==> config.mk <==
export PLATFORM = asap7
export DESIGN_NAME = nibble_insn_tx
export DESIGN_NICKNAME = d
export VERILOG_FILES = /design/src/rtl/pcpi_link_pkg.sv /design/src/rtl/nibble_insn_tx.sv
export SDC_FILE = /design/constraint.sdc
export NUM_CORES = 1
export LEC_CHECK = 0
export ABC_AREA = 0
export BUFFER_PORTS_ARGS = -buffer_cell BUFx2_ASAP7_75t_R
export CAP_MARGIN = 40
export CORE_ASPECT_RATIO = 0.8
export CORE_MARGIN = 1.2
export CORE_UTILIZATION = 40
export CORNER = BC
export DETAILED_ROUTE_END_ITERATION = 6
export PLACE_DENSITY = 0.67
export SYNTH_ARGS = -nofsm -noshare
export SYNTH_HDL_FRONTEND = slang
export SYNTH_SLANG_ARGS = --single-unit
==> constraint.sdc <==
# times in ps, capacitances in fF
create_clock -name clk -period 330 [get_ports clk]
set_input_delay 33 -clock clk [delete_from_list [all_inputs] [get_ports clk]]
set_output_delay 33 -clock clk [all_outputs]
set_load 1 [all_outputs]
==> src/rtl/pcpi_link_pkg.sv <==
// Constants and FSM state type shared by the host transmitter and the
// PCPI coprocessor tile's nibble receiver.
package pcpi_link_pkg;

  localparam int unsigned INSN_W   = 32;
  localparam int unsigned NIBBLE_W = 4;
  localparam int unsigned NIBBLES  = 8;

  typedef enum logic [1:0] {
    ST_IDLE,
    ST_SEND,
    ST_RELEASE,
    ST_GAP
  } link_state_e;

endpackage

==> src/rtl/nibble_insn_tx.sv <==
// Host-side serialiser: sends a 32-bit instruction word as eight nibbles,
// LSB nibble first, using a send/ack handshake with the coprocessor tile.
module nibble_insn_tx
  import pcpi_link_pkg::*;
#(
  parameter int unsigned ACK_TIMEOUT = 64,
  parameter int unsigned GAP_CYCLES  = 16
) (
  input  logic                clk,
  input  logic                rst_n,
  input  logic                word_valid,
  input  logic [INSN_W-1:0]   word_data,
  output logic                word_ready,
  output logic [NIBBLE_W-1:0] seg_out,
  output logic                send_out,
  input  logic                ack_in,
  output logic                busy,
  output logic                done,
  output logic                timeout_err
);

  localparam int unsigned         IDX_W    = $clog2(NIBBLES);
  localparam logic [IDX_W-1:0]    IDX_LAST = IDX_W'(NIBBLES - 1);
  localparam logic [31:0]         TO_LAST  = 32'(ACK_TIMEOUT - 1);
  localparam logic [31:0]         GAP_LAST = 32'(GAP_CYCLES - 1);

  link_state_e         state_q, state_d;
  logic [IDX_W-1:0]    idx_q, idx_d;
  logic [INSN_W-1:0]   word_q, word_d;
  logic [31:0]         to_cnt_q, to_cnt_d;
  logic [31:0]         gap_cnt_q, gap_cnt_d;
  logic                done_q, done_d;
  logic                terr_q, terr_d;

  always_ff @(posedge clk or negedge rst_n) begin
    if (!rst_n) begin
      state_q   <= ST_IDLE;
      idx_q     <= '0;
      word_q    <= '0;
      to_cnt_q  <= '0;
      gap_cnt_q <= '0;
      done_q    <= 1'b0;
      terr_q    <= 1'b0;
    end else begin
      state_q   <= state_d;
      idx_q     <= idx_d;
      word_q    <= word_d;
      to_cnt_q  <= to_cnt_d;
      gap_cnt_q <= gap_cnt_d;
      done_q    <= done_d;
      terr_q    <= terr_d;
    end
  end

  always_comb begin
    state_d   = state_q;
    idx_d     = idx_q;
    word_d    = word_q;
    to_cnt_d  = to_cnt_q;
    gap_cnt_d = gap_cnt_q;
    done_d    = 1'b0;
    terr_d    = 1'b0;
    unique case (state_q)
      ST_IDLE: begin
        if (word_valid) begin
          word_d   = word_data;
          idx_d    = '0;
          to_cnt_d = '0;
          state_d  = ST_SEND;
        end
      end
      ST_SEND: begin
        // ack is checked before the timeout so a same-cycle ack wins
        if (ack_in) begin
          if (idx_q == IDX_LAST) begin
            gap_cnt_d = '0;
            done_d    = 1'b1;
            state_d   = ST_GAP;
          end else begin
            idx_d   = idx_q + 1'b1;
            state_d = ST_RELEASE;
          end
        end else if ((ACK_TIMEOUT != 0) && (to_cnt_q == TO_LAST)) begin
          terr_d  = 1'b1;
          state_d = ST_IDLE;
        end else begin
          to_cnt_d = to_cnt_q + 32'd1;
        end
      end
      ST_RELEASE: begin
        to_cnt_d = '0;
        state_d  = ST_SEND;
      end
      ST_GAP: begin
        if (gap_cnt_q == GAP_LAST) begin
          state_d = ST_IDLE;
        end else begin
          gap_cnt_d = gap_cnt_q + 32'd1;
        end
      end
      default: state_d = ST_IDLE;
    endcase
  end

  always_comb begin
    word_ready  = (state_q == ST_IDLE);
    busy        = (state_q != ST_IDLE);
    send_out    = (state_q == ST_SEND);
    seg_out     = '0;
    if (state_q == ST_SEND) begin
      seg_out = word_q[NIBBLE_W*idx_q +: NIBBLE_W];
    end
    done        = done_q;
    timeout_err = terr_q;
  end

endmodule

# After elaboration in Yosys (flattened, before gate mapping)
# Index checks and enable logic that the tools add are counted.
# word_totals
output_inout_bits	9
ff_bits	103
in_bits	36
wordCells	61
# classes
add_sub_neg	3
n_mux	25
reduce_logical	10
eq_ne	15
shift	1
# op_table
cell	count
$mux 32	6
$pmux 32 s3	1
$add 32x1->32 const B	2
$pmux 32 s2	1
$eq 32x4->1 const B	1
$eq 32x6->1 const B	1
$shiftx 32x6->4	1
$ne 2x2->1 const B	6
$reduce_and 4->1	3
$mux 3	3
$mux 2	4
$pmux 2 s4	1
$mux 1	7
$pmux 3 s2	1
$reduce_bool 2->1	3
$eq 2x2->1 const B	2
$mux 4	1
$ne 2x1->1 const B	2
$add 3x1->3 const B	1
$eq 3x3->1 const B	1
$ne 3x1->1 const B	1
$reduce_and 3->1	1
$reduce_bool 3->1	1
$eq 2x1->1 const B	1
other kinds (2)	2

# Depth between registers and ports, before layout
# Gate-level depths: netlist of the first run.
# logic_depth
ltp_word	4
ltp_mapped	9
mapped_depth_nobuf	6

# Worst setup path after synthesis of the first run
# No wires, ideal clock.
# synth_path
kind	register to register
from	register to_cnt_q[0]
to	register to_cnt_q[20]
setup_time_ps	14.6
stages_incl_launch_ff	8
t_required_ps	315.4
setup_slack_ps	71.8
period_less_slack_ps	258.2
n_path_buf	1
arrival_ps	243.6
cell_sequence	DFFASRHQNx1 -> OR5x1 -> OR4x1 -> OR2x2 -> BUFx2 -> OR4x1 -> XOR2x2 -> AND2x2
# synth_via
elab_chain_cells	4
word_cells_on_any_way	7
classes_between	add/sub (1); eq/ne (2); mux (3); reduce/logical (1)
# synth_rtl
element	line	source
start: declaration	nibble_insn_tx.sv:30	logic [31:0] to_cnt_q, to_cnt_d;
start signal: assignment	nibble_insn_tx.sv:48	to_cnt_q <= to_cnt_d;
$add 32x1->32	nibble_insn_tx.sv:87	to_cnt_d = to_cnt_q + 32'd1;
$mux 32	nibble_insn_tx.sv:83	end else if ((ACK_TIMEOUT != 0) && (to_cnt_q == TO_LAST)) begin
$mux 32	nibble_insn_tx.sv:74	if (ack_in) begin
$pmux 32 s3	nibble_insn_tx.sv:63	unique case (state_q)
# Several ways; a longest one is shown, not always the timed one. The select of a mux whose other input is x is not followed.
# A chain may end at the register's enable or synchronous reset.

# Final worst setup path of the first run
# layout_path
from	register idx_q[0]
to	output port seg_out[2]
# layout_via
elab_chain_cells	2
# layout_rtl
element	line	source
start: declaration	nibble_insn_tx.sv:28	logic [IDX_W-1:0] idx_q, idx_d;
start signal: assignment	nibble_insn_tx.sv:46	idx_q <= idx_d;
$shiftx 32x6->4	nibble_insn_tx.sv:111	seg_out = word_q[NIBBLE_W*idx_q +: NIBBLE_W];
$mux 4	nibble_insn_tx.sv:110	if (state_q == ST_SEND) begin
end: declaration	nibble_insn_tx.sv:14	output logic [NIBBLE_W-1:0] seg_out,
# No other way between the ends.

==> results.ini, run 1 <==
[route]
avgRoutedWirePerCell_um = 1.87
total_via_count_after_detailed_routing = 6025
drt-pass1-iter-count = 4
detail_route.iter0.violations = 254
ant_nets_after_route = 0
drcViolationCount = 0
routed_wl_um = 1560
routed_via_density = 7.24

[power]
power_leakage_nw = 43.4
power.combinational.fraction = 0.458
clockPowerShare = 0.167
sequentialPowerShare = 0.375
vdd_ir_drop_max_uv = 5690
power.density_cell_area_nw_per_um2 = 16900
power.switching_w = 0.000677
power.switching_fraction = 0.425
internal_power_w = 0.000918

[critical_path]
timing.rr.start = gap_cnt_q[2]
launching_element_type_of_the_critical_path = flop
cp_max_fo = 24
reg2reg_slack_ps = 50
worst_ep_arrival_time_ps = 259
worst-endpoint-required_ps = 297
r2r.worst_path.cells = 6
setup_crit_end_kind = output pin
critical_path_class = reg -> out
crit-reg2reg-capture = gap_cnt_q[28]

[timing]
timing.setup.tns_ps = 0
timing.final.setup_violations = 0
post-route-period-util = 0.884
setup_repair_after_global_routing_missed_its_margin = no
worst_hold_slack_ps = -1.86
clock-skew-final_ps = 4.17
finalCriticalPeriod_ps = 292
timing_worst_slew_pin_value_ps = 314
fmax_ghz = 3.43
timing.final.hold_violations = 1
finalMaxSlewViolations = 0
timing.slew.headroom = 0.0186

[placed_design]
placement.io_buffers = 44
place.gp.congestion = 0.563
detailed_place.area_um2 = 90.0
dp.final_hpwl_um = 1110

[synthesis]
synth_seq_cells = 103
synth.distinct_cells = 31
avgSynthCellArea_um2 = 0.142
synth.yosys.seq_area_share = 0.476
synth.yosys.warnings = 1
synthesis.area_um2 = 82.0
synth-async-reset-ratio = 1.00
main_flop_type_after_synthesis = DFFASRHQNx1
post_synth_inst_count = 577

[run]
number_of_max_cap_violations = 0

[layout]
design.final.nets = 771
finalInstanceArea_um2 = 94.4
areaGrowthSynthToFinish_pct = 15.2
drive_gt1_frac = 0.238
most-common-layout-cells = 103 x DFFASRHQNx1, 103 x TIEHIx1, 79 x BUFx2
antenna_cells_inserted = 0

[clock_tree]
htreeDepth = 3
clkLatencyLatePin_ps = 51
cts.repair_timing.setup_buffer_count = 0
clock_tree.root_cell = BUFx4
tritoncts.num_buffers = 9
cts.path.max_buffers = 2
cts_tree = built
tritoncts_num_sinks = 103
clkTransAtPathRegs_ps = 23

[global_route]
grt_max_degree = 104
grt_pass1_wl_um = 2610
grt_usage = 0.0694
grt_pass1_vias = 5463
globalRouteOverflowTotal = 0

[floorplan]
floorplan.io_pins = 45
floorplan.rows = 46
dieArea_um2 = 280
placeableCoreArea_um2 = 198
die_w_um = 18.4
height_of_the_die_um = 15.2
effective_utilization_at_floorplan = 0.414

[status]
status = finished with violations
violations = negative hold slack

[min_path]
min-delay-path-class = in -> async

[metal layers]
metal / vias up / part of all wire / wire length [um] / track usage
M2: 3363 / 0.39 / 604 / 0.170
M4: 41 / 0.092 / 143 / 0.0186
M3: 381 / 0.49 / 762 / 0.133
M6: 0 / 0 / 0 / 0
M1: 2240 / - / - / -
M5: 0 / 0.031 / 48 / 0.0171
M7: - / 0 / 0 / 0
[flip-flops by register name, indices dropped and copies added (netlist names)]
name and flops:
to_cnt_q 32, gap_cnt_q 32, state_q 2, idx_q 3, done 1, word_q 32, timeout_err 1
[worst max path at each step]
stage | startpoint | end | slack (ps) | cells after the start
after floorplan | to_cnt_q[0] | to_cnt_q[20] | 72 | 7
after global placement | gap_cnt_q[2] | gap_cnt_q[28] | 59 | 6
after detailed placement | gap_cnt_q[15] | state_q[0] | 56 | 7
after CTS | idx_q[0] | seg_out[1] | 39 | 6
after global routing | idx_q[0] | seg_out[2] | 31 | 6
final | idx_q[0] | seg_out[2] | 38 | 6
[power groups by stage]
| stage | Clock, W | Combinational [W] | Sequential, W |
|---|---|---|---|
| global placement | 0 | 0.000710 | 0.000606 |
| global route | 0.000284 | 0.000769 | 0.000607 |
| floorplan | 0 | 0.000687 | 0.000568 |
| finish | 0.000266 | 0.000730 | 0.000599 |
| CTS | 0.000272 | 0.000729 | 0.000598 |
| detailed placement | 0 | 0.000718 | 0.000610 |
[through the flow]
stage	setup WS (ps)	power [W]	std cells	utilization	hold WS, ps
CTS	39.5	0.00160	832	0.477	2.39
global placement	59.1	0.00132	782	0.455	42.5
floorplan	71.8	0.00126	679	-	16.1
finish	38.2	0.00160	832	0.477	-1.86
global route	30.6	0.00166	832	0.477	0.595
detailed placement	55.9	0.00133	782	0.455	42.9
[area by class of cell]
| class | count | area, um^2 |
|---|---|---|
| Tap cell | 92 | 2.68 |
| Sequential cell | 103 | 39.0 |
| Tie cell | 103 | 4.51 |
| Clock inverter | 5 | 0.671 |
| Timing Repair Buffer | 82 | 6.21 |
| Fill cell | 982 | 103 |
| Multi-Input combinational cell | 391 | 38.1 |
| Inverter | 45 | 1.97 |
| Clock buffer | 11 | 1.22 |
[cells in the mapped netlist, drive strengths merged, types with 12 or more instances]
cell       instances  area share
DFFASRHQN        103        0.48
BUF               37       0.034
AOI21             12       0.017
OR2               19       0.021
AND4              17       0.021
INV               45       0.024
OR3               49       0.054
AND3              34       0.036
OR4               26       0.033
NOR2              43       0.046
NAND2             36       0.038
AO21              58       0.062
OA21              14       0.017
OA211             22       0.031
OAI21             29       0.041
[cell families (layout without fill, tap and decap cells)]
| logic type | count (synthesis) | in the layout | synth area share |
|---|---|---|---|
| AOI/OAI and AO/OA | 142 | 142 | 0.181 |
| xor gates and xnor gates | 3 | 3 | 0.00587 |
| buffers and inverters | 82 | 143 | 0.0582 |
| DFF | 103 | 103 | 0.476 |
| other | 1 | 103 | 0.000534 |
| and+or+nand+nor | 246 | 246 | 0.278 |
[worst max-delay path, cell delays in order, from the launching register on]
cell and delay (ps):
DFFASRHQNx1 82, BUFx6f 32, NAND2x1 8, OA211x2 27, OR3x1 24, AND3x1 14
BUFx2 14
[what timing repair did]
| action | 4_1_cts | 5_1_grt |
|---|---|---|
| resized for setup | 0 | 0 |
| hold buffers | 34 | 0 |
| hold endpoints to repair | 34 | 0 |
Note: power is estimated with default switching activity, not from simulation.
==> run 2: changes to the inputs <==
--- a/config.mk
+++ b/config.mk
@@ -12,6 +12,7 @@
 export CORE_MARGIN = 1.2
 export CORE_UTILIZATION = 40
 export CORNER = BC
+export CTS_BUF_LIST = BUFx2_ASAP7_75t_R BUFx4_ASAP7_75t_R BUFx8_ASAP7_75t_R
 export DETAILED_ROUTE_END_ITERATION = 6
 export PLACE_DENSITY = 0.67
 export SYNTH_ARGS = -nofsm -noshare
==> results.ini, run 2 (synthesized netlist as in run 1, its figures left out) <==
[power]
power_leakage_nw = 43.2
clockPowerShare = 0.157
power.switching_fraction = 0.429
sequentialPowerShare = 0.380
power.combinational.fraction = 0.463
power.density_cell_area_nw_per_um2 = 16700
vdd_ir_drop_max_uv = 4870
internal_power_w = 0.000898
power.switching_w = 0.000676

[clock_tree]
clkLatencyLatePin_ps = 51
cts_tree = built
htreeDepth = 3
tritoncts.num_buffers = 9
cts.path.max_buffers = 2
clkTransAtPathRegs_ps = 23
tritoncts_num_sinks = 103
clock_tree.root_cell = BUFx4
post_cts_resize_count = 0

[layout]
fillCellCount = 982
areaGrowthSynthToFinish_pct = 15.0
most-common-layout-cells = 103 x DFFASRHQNx1, 103 x TIEHIx1, 79 x BUFx2
drive_gt1_frac = 0.238
antenna_cells_inserted = 0
biggestRegsByFlops = gap_cnt_q: 32 flops, to_cnt_q: 32 flops, word_q: 32 flops
design.final.nets = 771

[timing]
timing.setup.tns_ps = 0
finalCriticalPeriod_ps = 292
fmax_ghz = 3.43
timing.slew.headroom = 0.0814
timing.final.setup_violations = 0
timing.final.hold_violations = 2
finalMaxSlewViolations = 0
worst_hold_slack_ps = -2.27
timing_worst_slew_pin_value_ps = 294
post-route-period-util = 0.884
setup_repair_after_global_routing_missed_its_margin = no
clock-skew-final_ps = 3.96

[global_route]
grt_usage = 0.0694
grt_pass1_wl_um = 2610
grt_max_degree = 104
globalRouteOverflowTotal = 0
grt_pass1_vias = 5461

[critical_path]
launching_element_type_of_the_critical_path = flop
r2r.worst_path.cells = 6
worst-endpoint-required_ps = 297
worst-path-buf-inv = 2
cp_max_fo = 24
critPathMaxStageDelay_ps = 82
crit_slowest_cell = DFFASRHQNx1
path_cells = BUFx6f > NAND2x1 > OA211x2 > OR3x1 > AND3x1 > BUFx2
timing.rr.start = gap_cnt_q[2]
reg2reg_slack_ps = 50
critical_path_class = reg -> out
crit_family = flip-flops
worst_ep_arrival_time_ps = 259
crit-reg2reg-capture = gap_cnt_q[28]
cp-startpoint = idx_q[0]
setup_crit_end_kind = output pin

[route]
avgRoutedWirePerCell_um = 1.86
routed_via_density = 7.20
drt-pass1-iter-count = 4
detail_route.iter0.violations = 220
drcViolationCount = 0
ant_nets_after_route = 0
routed_wl_um = 1550
total_via_count_after_detailed_routing = 5991

[placed_design]
placement.io_buffers = 44
place.gp.congestion = 0.563
dp.final_hpwl_um = 1110

[floorplan]
effective_utilization_at_floorplan = 0.414
height_of_the_die_um = 15.2
dieArea_um2 = 280
placeableCoreArea_um2 = 198
floorplan.io_pins = 45
floorplan.rows = 46
die_w_um = 18.4

[run]
number_of_max_cap_violations = 0

[status]
status = finished with violations
violations = negative hold slack

[min_path]
min-delay-path-class = in -> async

[run 2: changes by cell type in the layout (fill, tap and decap cells not counted), sizes merged]
cell,before,now
INV,49,50
BUF,93,92
[run 2: per-layer routing]
metal / GRT usage / vias to the layer above / wire length (um)
M7: 0 / - / 0
M6: 0 / 0 / 0
M5: 0.0171 / 0 / 49
M4: 0.0186 / 45 / 147
M3: 0.133 / 398 / 753
M2: 0.170 / 3308 / 601
M1: - / 2240 / -
[run 2: worst max path at each step]
stage | to | slack [ps] | depth (start not counted)
after floorplan | to_cnt_q[20] | 72 | 7
after global placement | gap_cnt_q[28] | 59 | 6
after detailed placement | state_q[0] | 56 | 7
after CTS | seg_out[1] | 39 | 6
after global routing | seg_out[2] | 31 | 6
final | seg_out[2] | 38 | 6
[run 2: worst reg2reg max path: cells and delay by family (launching register included)]
family / cells / stage delay (ps)
DFF: 1 / 61
and+or+nand+nor: 5 / 190
AOI/OAI and AO/OA: 1 / 18
[run 2: layout make-up]
type	instances	area, um^2	area share
Multi-Input combinational cell	391	38.1	0.404
Clock inverter	6	0.729	0.00774
Clock buffer	10	0.991	0.0105
Tie cell	103	4.51	0.0478
Timing Repair Buffer	82	6.21	0.0659
Tap cell	92	2.68	0.0285
Inverter	45	1.97	0.0209
Sequential cell	103	39.0	0.414
[run 2: power groups by stage]
| stage | clock, W | combinational [W] | sequential (W) |
|---|---|---|---|
| 2_1_floorplan | 0 | 0.000687 | 0.000568 |
| 3_3_place_gp | 0 | 0.000710 | 0.000606 |
| 3_5_place_dp | 0 | 0.000718 | 0.000610 |
| 4_1_cts | 0.000252 | 0.000729 | 0.000598 |
| 5_1_grt | 0.000264 | 0.000769 | 0.000607 |
| 6_report | 0.000247 | 0.000729 | 0.000599 |
[run 2: per-stage QoR]
step	cells	total power, W	instance area [um^2]	worst slack (ps)	utilization
after global placement	782	0.00132	90.0	59.1	0.455
after CTS	832	0.00158	94.2	39.5	0.476
after detailed placement	782	0.00133	90.0	55.9	0.455
after global routing	832	0.00164	94.2	30.6	0.476
final	832	0.00157	94.2	38.3	0.476
after floorplan	679	0.00126	86.4	71.8	-
[run 2: timing repair]
action                    in CTS  in global routing
hold endpoints to repair      34                  0
hold buffers                  34                  0
setup buffers                  0                  0
==> run 3: changes to the inputs <==
--- a/config.mk
+++ b/config.mk
@@ -8,13 +8,13 @@
 export ABC_AREA = 0
 export BUFFER_PORTS_ARGS = -buffer_cell BUFx2_ASAP7_75t_R
 export CAP_MARGIN = 40
-export CORE_ASPECT_RATIO = 0.8
+export CORE_ASPECT_RATIO = 1.4
 export CORE_MARGIN = 1.2
-export CORE_UTILIZATION = 40
+export CORE_UTILIZATION = 48
 export CORNER = BC
 export CTS_BUF_LIST = BUFx2_ASAP7_75t_R BUFx4_ASAP7_75t_R BUFx8_ASAP7_75t_R
 export DETAILED_ROUTE_END_ITERATION = 6
-export PLACE_DENSITY = 0.67
+export PLACE_DENSITY = 0.76
 export SYNTH_ARGS = -nofsm -noshare
 export SYNTH_HDL_FRONTEND = slang
 export SYNTH_SLANG_ARGS = --single-unit
==> results.ini, run 3 (synthesized netlist as in run 1, its figures left out) <==
[status]
status = finished clean

[route]
routed_wl_um = 1520
detail_route.iter0.violations = 143
avgRoutedWirePerCell_um = 1.78
total_via_count_after_detailed_routing = 5910
drcViolationCount = 0
routed_via_density = 6.93
ant_nets_after_route = 0
m2Wirelength_um = 518
routed-wl-m4_um = 105
drt-pass1-iter-count = 4
dr_wl_m3_um = 848

[run]
number_of_max_cap_violations = 0

[layout]
stdcell_count = 853
most-common-layout-cells = 103 x DFFASRHQNx1, 103 x TIEHIx1, 79 x BUFx2
areaGrowthSynthToFinish_pct = 15.8
biggestRegsByFlops = gap_cnt_q: 32 flops, to_cnt_q: 32 flops, word_q: 32 flops
finalInstanceArea_um2 = 94.9
fin_util = 0.573
fillCellCount = 832
drive_gt1_frac = 0.239
design.final.nets = 773
antenna_cells_inserted = 0

[clock_tree]
cts.repair_timing.setup_buffer_count = 0
cts.path.max_buffers = 2
clkTransAtPathRegs_ps = 25
clkLatencyLatePin_ps = 50
cts_tree = built
htreeDepth = 3
tritoncts_num_sinks = 103
tritoncts.num_buffers = 9
clock_tree.root_cell = BUFx4

[critical_path]
cp-startpoint = gap_cnt_q[2]
reg2reg_slack_ps = 52
setup_crit_end_kind = flop
cp_max_fo = 9
critical_path_class = reg -> reg
timing.rr.start = gap_cnt_q[2]
worst-endpoint-required_ps = 369
r2r.worst_path.cells = 6
launching_element_type_of_the_critical_path = flop
crit-reg2reg-capture = gap_cnt_q[28]
worst_ep_arrival_time_ps = 317
crit_path_end = gap_cnt_q[28]

[timing]
finalMaxSlewViolations = 0
post-route-period-util = 0.842
setup_repair_after_global_routing_missed_its_margin = no
timing.final.setup_violations = 0
finalCriticalPeriod_ps = 278
fmax_ghz = 3.60
timing.slew.headroom = 0.141
timing.setup.tns_ps = 0
timing.final.hold_violations = 0
clock-skew-final_ps = 3.91
timing_worst_slew_pin_value_ps = 275

[power]
vdd_ir_drop_max_uv = 5920
power.density_cell_area_nw_per_um2 = 16600
power_leakage_nw = 43.3

[global_route]
grtUsagem3 = 0.169
grt_pass1_vias = 5549
grt_max_degree = 104
grt_util_m2 = 0.167
globalRouteOverflowTotal = 0
m4_usage = 0.0165
busiest_layer = M3
grt_usage = 0.0777
grt_pass1_wl_um = 2540

[floorplan]
height_of_the_die_um = 17.9
placeableCoreArea_um2 = 166
floorplan.io_pins = 45
floorplan.rows = 56
dieArea_um2 = 240
effective_utilization_at_floorplan = 0.494
die_w_um = 13.4

[placed_design]
detailed_place.area_um2 = 90.7
placement.io_buffers = 44
placed_cells = 803
place.gp.congestion = 0.573
dp.final_hpwl_um = 1060

[min_path]
min-delay-path-class = in -> reg

==> run 3: cell types whose count changed in the layout (fill, tap and decap cells not counted) <==
cell,delta
BUFx3,+1
INVx3,-1
INVx4,+1
==> run 3: worst min-delay path by stage <==
stage	from	endpoint	slack (ps)	cells past startpoint
floorplan	rst_n	done	16	0
global placement	gap_cnt_q[4]	gap_cnt_q[4]	42	1
detailed placement	gap_cnt_q[4]	gap_cnt_q[4]	42	1
CTS	word_data[15]	word_q[15]	2	3
global route	word_data[10]	word_q[10]	1	3
finish	word_data[10]	word_q[10]	2	3
==> run 3: area by class of cell <==
type                       instances  area (um^2)  area share
tap                              112         3.27      0.0344
timing repair buffer              84         6.37      0.0671
clock buffer                       9        0.919     0.00968
tie                              103         4.51      0.0475
sequential                       103         39.0       0.411
inverter                          45         1.97      0.0207
multi-input combinational        391         38.1       0.401
clock inverter                     6        0.744     0.00783
==> run 3: what timing repair did <==
item	CTS	global route
hold endpoints to repair	34	4
hold buffers	34	1
resized for setup	0	0
==> run 3: layer usage <==
layer	part of all wire	up-vias
M1	-	2243
M2	0.34	3325
M3	0.56	307
M4	0.069	35
M5	0.029	0
M6	0	0
M7	0	-
==> run 3: through the flow <==
step	hold slack [ps]	power, W	setup slack, ps
after detailed placement	41.6	0.00133	56.3
after floorplan	16.1	0.00126	71.8
after global placement	42.1	0.00132	59.2
after CTS	1.85	0.00157	53.8
final	2.34	0.00157	52.0
after global routing	1.12	0.00163	42.5
==> run 3: power by group <==
group          switching [W]  total, W  leakage (nW)  internal, W
registers           0.000106  0.000588          10.9     0.000481
logic               0.000407  0.000743          31.3     0.000336
clock network       0.000163  0.000241          1.09    0.0000784
total               0.000676   0.00157          43.3     0.000896
==> run 3: worst max-delay path, cell delays in order (launching register included) <==
cell and delay, ps:
DFFASRHQNx1 60, OR5x1 55, OR4x2 47, OR3x2 35, OR5x1 39, NAND2x1 9
AO32x1 19
